## config.mk

```make
export PLATFORM = ihp-sg13g2
export DESIGN_NAME = nand_flash_ctrl
export DESIGN_NICKNAME = d
export VERILOG_FILES = /design/src/rtl/nand_flash_ctrl.sv
export SDC_FILE = /design/constraint.sdc
export NUM_CORES = 1
export LEC_CHECK = 0
export ABC_AREA = 1
export CAP_MARGIN = 20
export CORE_MARGIN = 20
export CORE_UTILIZATION = 25
export DETAILED_ROUTE_END_ITERATION = 16
export DONT_BUFFER_PORTS = 1
export PLACE_DENSITY = 0.5
export SETUP_SLACK_MARGIN = 0.5
export SLEW_MARGIN = 20
export SYNTH_ARGS = -nofsm -noshare
export SYNTH_HDL_FRONTEND = slang
export SYNTH_SLANG_ARGS = --single-unit
export TNS_END_PERCENT = 100
```

## constraint.sdc

```tcl
create_clock -name clk -period 1.2 [get_ports clk]
set_clock_uncertainty 0.1 [all_clocks]
set_input_delay 0.12 -clock clk [delete_from_list [all_inputs] [get_ports clk]]
set_output_delay 0.12 -clock clk [all_outputs]
set_load 0.01 [all_outputs]
```

## src/rtl/nand_flash_ctrl.sv

```systemverilog
// nand_flash_ctrl: command sequencer driving a 256x8 NAND array (burst read/program, full erase).
// Optional post-erase blank check enabled by defining NAND_CTRL_ERASE_VERIFY_EN.
module nand_flash_ctrl #(
    parameter int ERASE_CYCLES = 4
) (
    input  logic       clk,
    input  logic       rst,
    input  logic       cmd_valid_i,
    output logic       cmd_ready_o,
    input  logic [1:0] cmd_op_i,
    input  logic [7:0] cmd_addr_i,
    input  logic [3:0] cmd_len_i,
    input  logic       wr_valid_i,
    output logic       wr_ready_o,
    input  logic [7:0] wr_data_i,
    output logic       rd_valid_o,
    input  logic       rd_ready_i,
    output logic [7:0] rd_data_o,
    output logic       busy_o,
    output logic       done_o,
    output logic       err_o,
    output logic       mem_we_o,
    output logic       mem_re_o,
    output logic       mem_erase_o,
    output logic [7:0] mem_addr_o,
    output logic [7:0] mem_wdata_o,
    input  logic [7:0] mem_rdata_i
);
    localparam logic [3:0] IDLE    = 4'd0;
    localparam logic [3:0] PG_ACC  = 4'd1;
    localparam logic [3:0] PG_WR   = 4'd2;
    localparam logic [3:0] RD_REQ  = 4'd3;
    localparam logic [3:0] RD_CAP  = 4'd4;
    localparam logic [3:0] RD_OUT  = 4'd5;
    localparam logic [3:0] ER_STB  = 4'd6;
    localparam logic [3:0] ER_WAIT = 4'd7;
`ifdef NAND_CTRL_ERASE_VERIFY_EN
    localparam logic [3:0] ER_VFY  = 4'd8;
    localparam logic [3:0] ER_DRN  = 4'd9;
`endif
    localparam logic [3:0] DONE    = 4'd10;
    localparam int WW = $clog2(ERASE_CYCLES + 1);

    logic [3:0]    state_q, state_d;
    logic [7:0]    addr_q, addr_d;
    logic [3:0]    cnt_q, cnt_d;
    logic [7:0]    wdata_q, wdata_d;
    logic [7:0]    rd_data_q, rd_data_d;
    logic          rd_valid_q, rd_valid_d;
    logic          err_q, err_d;
    logic [WW-1:0] wait_q, wait_d;

    always_comb begin
        state_d    = state_q;
        addr_d     = addr_q;
        cnt_d      = cnt_q;
        wdata_d    = wdata_q;
        rd_data_d  = rd_data_q;
        rd_valid_d = rd_valid_q;
        err_d      = err_q;
        wait_d     = wait_q;
        case (state_q)
            IDLE: if (cmd_valid_i) begin
                addr_d  = cmd_addr_i;
                cnt_d   = cmd_len_i;
                err_d   = &cmd_op_i;
                state_d = cmd_op_i == 2'b00 ? RD_REQ :
                          cmd_op_i == 2'b01 ? PG_ACC :
                          cmd_op_i == 2'b10 ? ER_STB : DONE;
            end
            PG_ACC: if (wr_valid_i) begin
                wdata_d = wr_data_i;
                state_d = PG_WR;
            end
            PG_WR: begin
                state_d = cnt_q == 4'd0 ? DONE : PG_ACC;
                addr_d  = cnt_q == 4'd0 ? addr_q : addr_q + 8'd1;
                cnt_d   = cnt_q == 4'd0 ? cnt_q : cnt_q - 4'd1;
            end
            RD_REQ: state_d = RD_CAP;
            RD_CAP: begin
                rd_data_d  = mem_rdata_i;
                rd_valid_d = 1'b1;
                state_d    = RD_OUT;
            end
            RD_OUT: if (rd_ready_i) begin
                rd_valid_d = 1'b0;
                state_d    = cnt_q == 4'd0 ? DONE : RD_REQ;
                addr_d     = cnt_q == 4'd0 ? addr_q : addr_q + 8'd1;
                cnt_d      = cnt_q == 4'd0 ? cnt_q : cnt_q - 4'd1;
            end
            ER_STB: begin
                wait_d  = WW'(ERASE_CYCLES - 1);
                state_d = ER_WAIT;
            end
            ER_WAIT: begin
                wait_d = wait_q - 1'b1;
`ifdef NAND_CTRL_ERASE_VERIFY_EN
                addr_d  = 8'h00;
                state_d = wait_q == '0 ? ER_VFY : ER_WAIT;
`else
                state_d = wait_q == '0 ? DONE : ER_WAIT;
`endif
            end
`ifdef NAND_CTRL_ERASE_VERIFY_EN
            // read data trails the request by one cycle, so address 0 has nothing to check yet
            ER_VFY: begin
                addr_d  = addr_q + 8'd1;
                err_d   = err_q | (addr_q != 8'h00 && mem_rdata_i != 8'h00);
                state_d = addr_q == 8'hFF ? ER_DRN : ER_VFY;
            end
            ER_DRN: begin
                err_d   = err_q | (mem_rdata_i != 8'h00);
                state_d = DONE;
            end
`endif
            default: state_d = IDLE;
        endcase
    end

    always_ff @(posedge clk) begin
        if (rst) begin
            state_q    <= IDLE;
            addr_q     <= '0;
            cnt_q      <= '0;
            wdata_q    <= '0;
            rd_data_q  <= '0;
            rd_valid_q <= 1'b0;
            err_q      <= 1'b0;
            wait_q     <= '0;
        end else begin
            state_q    <= state_d;
            addr_q     <= addr_d;
            cnt_q      <= cnt_d;
            wdata_q    <= wdata_d;
            rd_data_q  <= rd_data_d;
            rd_valid_q <= rd_valid_d;
            err_q      <= err_d;
            wait_q     <= wait_d;
        end
    end

    assign cmd_ready_o = state_q == IDLE;
    assign busy_o      = state_q != IDLE;
    assign done_o      = state_q == DONE;
    assign err_o       = err_q;
    assign wr_ready_o  = state_q == PG_ACC;
    assign rd_valid_o  = rd_valid_q;
    assign rd_data_o   = rd_data_q;
    assign mem_we_o    = state_q == PG_WR;
    assign mem_erase_o = state_q == ER_STB;
`ifdef NAND_CTRL_ERASE_VERIFY_EN
    assign mem_re_o    = state_q == RD_REQ || state_q == ER_VFY;
`else
    assign mem_re_o    = state_q == RD_REQ;
`endif
    assign mem_addr_o  = (mem_we_o || mem_re_o) ? addr_q : 8'h00;
    assign mem_wdata_o = mem_we_o ? wdata_q : 8'h00;
endmodule

```

==> Implementation_results.wiki, run 1 <==
{| class="wikitable"
! Metric !! Value
|-
| Worst hold path cell count || 3
|-
| Largest stage delay on the critical path || 0.20 ns
|-
| Worst reg-to-reg setup slack || -0.01 ns
|-
| Site row count || 32
|-
| Number of antenna violations at the first check in global routing || 0
|-
| Sort of element at the end of the critical path || flip-flop
|-
| Horizontal die dimension || between 150 and 200 um
|-
| Per-instance average area after synthesis || about 14 um^2
|-
| CTS clock-pin slew for the worst setup and hold paths || ~0.050 ns
|-
| Via count || 2178
|-
| Hold Fails Final Rpt || 1
|-
| Count of buffering cells on the critical path with inverters included || 4
|-
| Setup-violating endpoint count in the final report || 2
|-
| Register bit total from synthesis || 37
|-
| Vias in the first global route || 2189
|-
| Worst path required time || 1.21 ns
|-
| Synth Warn # || 1
|-
| Cell area power density || 999 mW/mm^2
|-
| Worst hold slack after final layout || -0.00125 ns
|-
| H-tree level count || 3
|-
| CP startpoint kind || flip-flop
|-
| Worst r2r dst || state_q[2]
|-
| Outcome || complete, but fails checks
|-
| # port buffers || 0
|-
| Largest driver fanout on the critical path || 4
|-
| Detailed placement HPWL || 7.02 mm
|-
| Tcrit/Tclk final || 101%
|-
| Internal power contribution || 3.93 mW
|-
| PnR worst setup slack || -0.0122 ns
|-
| Number of max-fanout violations in the final report || 0
|-
| Final routed DRC violation total || 0
|-
| Overall die height || 165 um
|-
| Aggregate global-route resource usage || 4.99%
|-
| Hold Crit Endpoint || cnt_q[3]
|-
| Cells on worst reg2reg path || 10
|-
| Overall routed net length || 10.1 mm
|-
| Clock sink count || 37
|-
| Pre-antenna DRT Iters || 4
|-
| Number of pins exceeding their max-slew limit in the final report || 0
|-
| Cell count after synthesis || 281
|-
| Logic gate share of total power || 48.6%
|-
| Core box area || 0.0151 mm^2
|-
| Critical Path AT || 1.22 ns
|-
| Reg2Reg Launch Point || state_q[3]
|-
| I/O pin count || approximately 70
|-
| Die Footprint || 0.0273 mm^2
|-
| Max-cap check violation count || 0
|-
| Overall overflow remaining after global route || 0
|-
| Amount of wire on Metal3 after detailed routing || 4.59 mm
|-
| Net count, final || 455
|-
| Path type of the worst min-delay path || input port to flip-flop
|-
| Detailed-route wire length per cell || 23.7 um
|-
| Area Overhead vs Synth || 48.8%
|-
| CTS tree || done
|-
| Starting density of the core || between 20% and 30%
|-
| Slew at the pin closest to its max-slew limit || 0.224 ns
|-
| Clk Latency, worst-skew pair || 0.23 ns
|-
| N_taps || 0
|-
| Commonest non-fill, non-tap cell in the layout || buf_1
|-
| Detail-routed via count per cell || 5.12
|-
| Crit Path Category || flip-flop to flip-flop
|-
| Post-synthesis instance area || 0.00392 mm^2
|-
| Series of cell instances along the critical path || nor2_2 > nand3_1 > buf_2 > inv_4 > buf_2 > buf_8 > nand3_1 > nand3b_1 > nand2b_1 > a21oi_2
|-
| Routability congestion estimate from global placement || 0.525
|-
| Worst ir drop on vdd || 24700 uV
|-
| Metal2 layer wirelength in the final routing || 5.29 mm
|-
| Number of buffers created by CTS || 9
|-
| Max-slew headroom at the worst pin || around nine tenths
|-
| Setup repair after global routing missed its margin || yes
|-
| Setup slack after placement || 0.0113 ns
|-
| Wire length of the first global-routing pass || roughly 15 mm
|-
| Clock tree buffer depth || 2
|-
| Sequential cell area fraction in the yosys report || between 40% and 50%
|-
| Leakage power summed over all cells || around 600 nW
|-
| Metal4 routed WL || around 190 um
|-
| Final antenna diode count || 0
|-
| Net Sw Power || 1.90 mW
|-
| Maximum clock frequency || ~820 MHz
|-
| Source of the worst hold timing path || rst
|-
| Overall power consumption || 5.83 mW
|-
| First DRT Iteration DRCs || 94
|-
| Slowest cell on the critical path || dfrbpq_2
|-
| Sw Ratio || 32.5%
|-
| Antenna-violating nets left || 0
|-
| Part of the power in registers || 40.3%
|-
| Violations in the final reports || hold timing, setup timing
|-
| Cell family with the largest share of critical-path delay || simple AND/OR/NAND/NOR gates
|-
| Share of power burned in the clock network || roughly 11%
|-
| Post-synthesis cell type count || 29
|-
| Most used cells in the layout excluding fill and tap cells || buf_1 (39), tiehi (37), inv_1 (36)
|-
| Final critical path time including I/O delays and setup || 1.21 ns
|-
| Fraction of final layout cells with drive strength greater than 1 || around a third
|-
| Root Buffer Master || buf_4
|-
| Largest net degree at the start of global routing || 14
|}
==> power groups by stage <==
| stage | logic [mW] | clock network, mW | registers (mW) |
|---|---|---|---|
| after CTS | 2.62 | 0.674 | 2.34 |
| final | 2.83 | 0.650 | 2.35 |
| after detailed placement | 1.82 | 0 | 2.36 |
| after floorplan | 1.38 | 0 | 2.33 |
| after global placement | 1.81 | 0 | 2.36 |
| after global routing | 3.08 | 0.716 | 2.37 |
==> registers in the layout, summed over array words and instances, names as in the netlist <==
register and count:
cnt_q 4, rd_data_o 8, rd_valid_o 1, wait_q 3, addr_q 8, wdata_q 8
err_o 1, state_q 4
==> kinds of logic (layout without fill, tap and decap cells) <==
kind of cell / Yosys count / after routing / synth area share [%]
simple gates: 119 / 119 / 26.1
buf+inv: 55 / 163 / 10.8
flops: 37 / 37 / 46.3
xor+xnor: 3 / 3 / 1.11
other cells: 1 / 37 / 0.185
compound gates: 66 / 66 / 15.5
==> worst max path at each step <==
stage,from,endpoint,slack (ns),depth (start not counted)
after global placement,state_q[3],addr_q[6],0.03,9
after global routing,state_q[3],addr_q[3],-0.12,10
after detailed placement,state_q[3],addr_q[0],0.01,7
after floorplan,state_q[0],wdata_q[6],0.13,9
after CTS,state_q[1],mem_wdata_o[7],-0.0002,6
final,state_q[3],state_q[2],-0.01,10
==> synth_stat cells (all sizes together) <==
master / n / area (um^2)
nor3: 13 / 140
inv: 45 / 276
nor2: 37 / 283
nor2b: 17 / 158
nand3: 14 / 127
nand2b: 2 / 18.1
nand2: 32 / 254
o21ai: 26 / 236
and2: 1 / 9.07
a21o: 1 / 12.7
nand3b: 1 / 12.7
tiehi: 1 / 7.26
a21oi: 39 / 359
dfrbpq: 37 / 1810
nor4: 1 / 10.9
xnor2: 3 / 43.5
nand4: 1 / 10.9
buf: 10 / 149
==> stage by stage <==
stage                TNS (ns)  utilization [%]  instance area (um^2)  hold slack, ns  cells
floorplan                   0                -                  4260          0.0787    317
global placement            0             29.5                  4450          0.0829    346
detailed placement          0             29.5                  4450          0.0822    346
CTS                 -0.000225             37.1                  5600         -0.0174    413
global route            -2.34             38.6                  5830         -0.0163    425
finish                -0.0170             38.6                  5830        -0.00125    425
==> repair_timing <==
action,CTS,global route
pin swaps,29,20
endpoints found under the setup margin,61,69
setup buffers,25,9
hold buffers,26,1
resized for setup,71,24
cloned,0,0
hold endpoints to repair,34,4
==> cell type report <==
| class | instances | area, um^2 |
|---|---|---|
| Clock buffer | 13 | 160 |
| Clock inverter | 3 | 16.3 |
| Fill cell | 1010 | 9260 |
| Inverter | 45 | 288 |
| Multi-Input combinational cell | 188 | 1920 |
| Sequential cell | 37 | 1840 |
| Tie cell | 37 | 269 |
| Timing Repair Buffer | 102 | 1340 |
==> layer usage <==
layer | up-vias | share of wire [%] | GRT usage [%]
Metal5 | - | 0 | 0
Metal3 | 29 | 46 | 8.34
Metal4 | 0 | 1.8 | 0
Metal1 | 1178 | - | -
Metal2 | 971 | 53 | 12.0
==> worst reg2reg max path, stage by stage (launching register included) <==
cell and delay, ns:
dfrbpq_2 0.20, nor2_2 0.08, nand3_1 0.12, buf_2 0.12
inv_4 0.03, buf_2 0.07, buf_8 0.07, nand3_1 0.08
nand3b_1 0.08, nand2b_1 0.08, a21oi_2 0.06
Power figures use the tool's default switching activity.
==> run 2: changes to the inputs <==
--- a/config.mk
+++ b/config.mk
@@ -11,7 +11,7 @@
 export CORE_UTILIZATION = 25
 export DETAILED_ROUTE_END_ITERATION = 16
 export DONT_BUFFER_PORTS = 1
-export PLACE_DENSITY = 0.5
+export PLACE_DENSITY_LB_ADDON = 0.1
 export SETUP_SLACK_MARGIN = 0.5
 export SLEW_MARGIN = 20
 export SYNTH_ARGS = -nofsm -noshare
==> constraint.sdc (replaced) <==
create_clock -name clk -period 1.2 [get_ports clk]
set_clock_uncertainty 0.1 [all_clocks]
set_input_delay 0.06 -clock clk [delete_from_list [all_inputs] [get_ports clk]]
set_output_delay 0.06 -clock clk [all_outputs]
set_load 0.01 [all_outputs]
==> Implementation_results.wiki, run 2 (synthesis results as in run 1) <==
{| class="wikitable"
! Metric !! Value
|-
| Final routed DRC violation total || 0
|-
| Root Buffer Master || buf_4
|-
| Worst reg-to-reg setup slack || -0.1 ns
|-
| Detailed placement HPWL || 7.38 mm
|-
| Setup slack after placement || -0.0131 ns
|-
| Critical path destination || rd_valid_o
|-
| Cell family with the largest share of critical-path delay || buffers and inverters
|-
| Leakage power summed over all cells || 607 nW
|-
| Site row count || 32
|-
| CTS tree || done
|-
| Final critical path time including I/O delays and setup || approximately 1.3 ns
|-
| Number of pins exceeding their max-slew limit in the final report || 0
|-
| Area of all placed cells without fillers || between 0.005 and 0.006 mm^2
|-
| Final cell utilization of the core || 38.8%
|-
| Critical Path Stages || 12
|-
| Net count, final || approximately 470
|-
| Tcrit/Tclk final || 108%
|-
| Critical Path AT || between 1 and 1.5 ns
|-
| First DRT Iteration DRCs || 62
|-
| Setup-violating endpoint count in the final report || 6
|-
| Overall power consumption || between 5 and 6 mW
|-
| Overall overflow remaining after global route || 0
|-
| Slowest cell on the critical path || dfrbpq_2
|-
| Number of buffers created by CTS || 9
|-
| Wire length of the first global-routing pass || between 10 and 15 mm
|-
| Commonest non-fill, non-tap cell in the layout || buf_1
|-
| Worst ir drop on vdd || 9550 uV
|-
| Cell area power density || 994 mW/mm^2
|-
| Overall routed net length || between 10 and 15 mm
|-
| Aggregate global-route resource usage || 4.99%
|-
| Critical Path Source || state_q[3]
|-
| Detail-routed via count per cell || 4.87
|-
| # port buffers || 0
|-
| Die Footprint || 0.0273 mm^2
|-
| H-tree level count || 3
|-
| Number of max-fanout violations in the final report || 0
|-
| Area Overhead vs Synth || 49.3%
|-
| Largest net degree at the start of global routing || 15
|-
| I/O pin count || 68
|-
| Slew at the pin closest to its max-slew limit || 0.174 ns
|-
| Antenna-violating nets left || 0
|-
| Starting density of the core || ~26%
|-
| Violations in the final reports || hold timing, setup timing
|-
| Final setup TNS || -0.149 ns
|-
| CP startpoint kind || flip-flop
|-
| PnR worst setup slack || -0.0951 ns
|-
| Max-slew headroom at the worst pin || between 90% and 100%
|-
| Core box area || 0.0151 mm^2
|-
| Placed cell count || roughly 350
|-
| Horizontal die dimension || 165 um
|-
| Clk Latency, worst-skew pair || between 0.2 and 0.25 ns
|-
| Sort of element at the end of the critical path || flip-flop
|-
| N_taps || 0
|-
| CTS clock-pin slew for the worst setup and hold paths || 0.05 ns
|-
| Detailed-route wire length per cell || 23.0 um
|-
| Hold Fails Final Rpt || 16
|-
| Routability congestion estimate from global placement || 0.508
|-
| Reg2Reg Launch Point || state_q[3]
|-
| Outcome || complete, but fails checks
|-
| Pre-antenna DRT Iters || 4
|-
| Worst hold slack after final layout || -0.226 ns
|-
| Post-route non-filler standard cell count || 436
|-
| Count of buffering cells on the critical path with inverters included || 8
|-
| Overall die height || 165 um
|-
| Count of hold buffers inserted by post-cts repair || 24
|-
| Final antenna diode count || 0
|-
| Fraction of final layout cells with drive strength greater than 1 || 28.9%
|-
| Number of antenna violations at the first check in global routing || 0
|-
| Largest driver fanout on the critical path || 4
|-
| Area after DPL || 0.00453 mm^2
|-
| Largest stage delay on the critical path || 0.21 ns
|-
| Crit Path Category || flip-flop to flip-flop
|-
| Fillcell total || around 1000
|-
| Maximum clock frequency || 772 MHz
|-
| Most used cells in the layout excluding fill and tap cells || buf_1 (58), tiehi (37), inv_1 (35)
|-
| Clock sink count || 37
|-
| Series of cell instances along the critical path || nor2_2 > buf_1 > buf_1 > buf_2 > buf_2 > buf_2 > buf_1 > buf_1 > buf_1 > nand3_1 > nand2_1 > a21oi_2
|-
| Via count || 2124
|-
| Max-cap check violation count || 0
|-
| Worst r2r dst || rd_valid_o
|-
| Vias in the first global route || 2210
|-
| Clock tree buffer depth || 2
|-
| Most common cell on crit path || buf_1
|-
| Cells on worst reg2reg path || 12
|-
| Path type of the worst min-delay path || input port to flip-flop
|-
| Setup repair after global routing missed its margin || yes
|-
| Worst path required time || 1.22 ns
|}
==> run 2: worst min path at each step <==
stage	start	slack, ns	endpoint	cells past startpoint
5_1_grt	rst	-0.25	addr_q[1]	1
4_1_cts	rst	-0.23	addr_q[1]	1
3_5_place_dp	rst	0.03	wait_q[0]	1
2_1_floorplan	rst	0.02	state_q[1]	1
6_report	rst	-0.23	addr_q[1]	1
3_3_place_gp	rst	0.02	wait_q[1]	1
==> run 2: timing repair <==
item	in CTS	in global routing
pin swaps	18	21
hold endpoints to repair	37	16
resized for setup	40	42
endpoints found under the setup margin	60	60
setup buffers	33	13
==> run 2: power breakdown <==
part | switching [mW] | internal (mW)
sequential | 0.166 | 2.16
clock | 0.330 | 0.311
combinational | 1.40 | 1.46
total | 1.89 | 3.92
==> run 2: routing by layer <==
metal	routed length [um]	vias up	track usage, %
Metal4	74	0	0
Metal2	5410	911	12.1
Metal3	4560	14	8.32
Metal5	0	-	0
Metal1	-	1199	-
==> run 2: layout make-up <==
| class | instances | area [um^2] | share of cell area [%] |
|---|---|---|---|
| flip-flops and latches | 37 | 1820 | 31.1 |
| inverters | 45 | 301 | 5.15 |
| clock inverters | 3 | 16.3 | 0.279 |
| tie cells | 37 | 269 | 4.59 |
| multi-input cells | 188 | 1890 | 32.2 |
| clock buffers | 12 | 152 | 2.61 |
| repair buffers | 114 | 1400 | 24.0 |
==> run 3: changes to the inputs <==
--- a/config.mk
+++ b/config.mk
@@ -12,6 +12,7 @@
 export DETAILED_ROUTE_END_ITERATION = 16
 export DONT_BUFFER_PORTS = 1
 export PLACE_DENSITY_LB_ADDON = 0.1
+export RECOVER_POWER = 100
 export SETUP_SLACK_MARGIN = 0.5
 export SLEW_MARGIN = 20
 export SYNTH_ARGS = -nofsm -noshare
==> Implementation_results.wiki, run 3 (synthesis results as in run 1) <==
{| class="wikitable"
! Metric !! Value
|-
| Outcome || complete, but fails checks
|-
| Violations in the final reports || hold timing, setup timing
|-
| CTS tree || done
|-
| Worst ir drop on vdd || approximately 9600 uV
|-
| Core box area || ~0.015 mm^2
|-
| Series of cell instances along the critical path || nor2_2 > buf_1 > buf_1 > buf_2 > buf_2 > buf_2 > buf_1 > buf_1 > buf_1 > nand3_1 > nand2_1 > a21oi_2
|-
| Antenna-violating nets left || 0
|-
| Clk Latency, worst-skew pair || 0.23 ns
|-
| # port buffers || 0
|-
| Detailed-route wire length per cell || around 23 um
|-
| Number of antenna violations at the first check in global routing || 0
|-
| Sort of element at the end of the critical path || flip-flop
|-
| Worst path required time || 1.22 ns
|-
| H-tree level count || 3
|-
| Fillcell total || 1008
|-
| Net count, final || 467
|-
| I/O pin count || 68
|-
| Final antenna diode count || 0
|-
| Final cell utilization of the core || between 30 and 40%
|-
| Total area of sequential cells || approximately 0.0018 mm^2
|-
| Hold Fails Final Rpt || 16
|-
| Overall die height || 165 um
|-
| First DRT Iteration DRCs || 46
|-
| Horizontal die dimension || ~170 um
|-
| Max-slew headroom at the worst pin || between 90% and 100%
|-
| PnR worst setup slack || -0.0959 ns
|-
| Setup repair after global routing missed its margin || yes
|-
| Largest stage delay on the critical path || roughly 0.21 ns
|-
| Overall routed net length || ~10 mm
|-
| Most used cells in the layout excluding fill and tap cells || buf_1 (59), tiehi (37), inv_1 (35)
|-
| CTS clock-pin slew for the worst setup and hold paths || 0.05 ns
|-
| Via count || 2129
|-
| Number of pins exceeding their max-slew limit in the final report || 0
|-
| Area used by multi-input combinational logic || 0.00189 mm^2
|-
| Final critical path time including I/O delays and setup || 1.30 ns
|-
| Count of buffering cells on the critical path with inverters included || 8
|-
| Final setup TNS || -0.357 ns
|-
| CP startpoint kind || flip-flop
|-
| Final routed DRC violation total || 0
|-
| Fraction of final layout cells with drive strength greater than 1 || 28.7%
|-
| Crit Path Category || flip-flop to flip-flop
|-
| Count of hold buffers inserted by post-cts repair || 24
|-
| Detail-routed via count per cell || about 4.9
|-
| Site row count || 32
|-
| Most common cell on crit path || buf_1
|-
| Root Buffer Master || buf_4
|-
| Detailed placement HPWL || 7.38 mm
|-
| Overall overflow remaining after global route || 0
|-
| Setup-violating endpoint count in the final report || 10
|-
| Slowest cell on the critical path || dfrbpq_2
|-
| Clock tree buffer depth || 2
|-
| Largest driver fanout on the critical path || 4
|-
| Path type of the worst min-delay path || input port to flip-flop
|-
| Aggregate global-route resource usage || 4.99%
|-
| Cell family with the largest share of critical-path delay || buffers and inverters
|-
| Slew at the pin closest to its max-slew limit || 0.173 ns
|-
| Commonest non-fill, non-tap cell in the layout || buf_1
|-
| Maximum clock frequency || roughly 770 MHz
|-
| Area Overhead vs Synth || 48.8%
|-
| Critical Path AT || 1.32 ns
|-
| Setup slack after placement || -0.0131 ns
|-
| Number of buffers created by CTS || 9
|-
| Max-cap check violation count || 0
|-
| N_taps || 0
|-
| Number of max-fanout violations in the final report || 0
|-
| Starting density of the core || 26.0%
|-
| Worst hold slack after final layout || -0.227 ns
|-
| Cell area power density || 994 mW/mm^2
|-
| Post-route non-filler standard cell count || 436
|-
| Die Footprint || 0.0273 mm^2
|-
| Clock sink count || 37
|-
| Routability congestion estimate from global placement || 0.508
|-
| Leakage power summed over all cells || 607 nW
|-
| Tcrit/Tclk final || 108%
|-
| Vias in the first global route || 2210
|-
| Pre-antenna DRT Iters || 4
|-
| Largest net degree at the start of global routing || 15
|-
| Wire length of the first global-routing pass || 14.7 mm
|-
| Placed cell count || 351
|}
## run 3: cell types whose count changed in the layout (fill, tap and decap cells not counted)
cell,change
buf_8,-1
buf_1,+1
## run 3: final cells by class
type	instances	share of cell area (%)
tie cells	37	4.60
clock inverters	3	0.280
inverters	45	5.16
flip-flops and latches	37	31.2
repair buffers	114	23.8
multi-input cells	188	32.3
clock buffers	12	2.61
## run 3: worst reg2reg max path: stages (launching register included)
cell,delay (ns)
dfrbpq_2,0.21
nor2_2,0.09
buf_1,0.09
buf_1,0.07
buf_2,0.08
buf_2,0.07
buf_2,0.07
buf_1,0.08
buf_1,0.07
buf_1,0.07
nand3_1,0.08
nand2_1,0.06
a21oi_2,0.05
## run 3: metal layers
layer / wire length, um / vias to the layer above / track usage (%)
Metal5: 0 / - / 0
Metal4: 148 / 0 / 0
Metal3: 4570 / 23 / 8.32
Metal2: 5340 / 908 / 12.1
Metal1: - / 1198 / -
## run 3: report_power, final
part | internal (mW) | total, mW | switching [mW]
clock network | 0.311 | 0.642 | 0.331
logic | 1.44 | 2.84 | 1.39
registers | 2.15 | 2.32 | 0.165
total | 3.91 | 5.80 | 1.89
## run 3: worst paths after layout
| path | startpoint | end | slack, ns | depth (start not counted) |
|---|---|---|---|---|
| min | rst | addr_q[1] | -0.23 | 1 |
| min reg2reg | wait_q[1] | wait_q[1] | 0.21 | 2 |
| max reg2reg | state_q[3] | rd_valid_o | -0.1 | 12 |
| max | state_q[3] | rd_valid_o | -0.1 | 12 |
## run 3: repair_timing
item / CTS / global route
setup buffers: 33 / 13
setup endpoints to repair: 60 / 60
pin swaps: 18 / 21
hold endpoints to repair: 37 / 16
resized for setup: 40 / 42
## run 3: through the flow
stage          area (um^2)  total power, mW  hold slack (ns)
2_1_floorplan         4260             3.70           0.0187
6_report              5830             5.80           -0.227
5_1_grt               5830             6.17           -0.246
3_5_place_dp          4530             4.29           0.0268
3_3_place_gp          4530             4.31           0.0247
4_1_cts               5510             5.46           -0.232
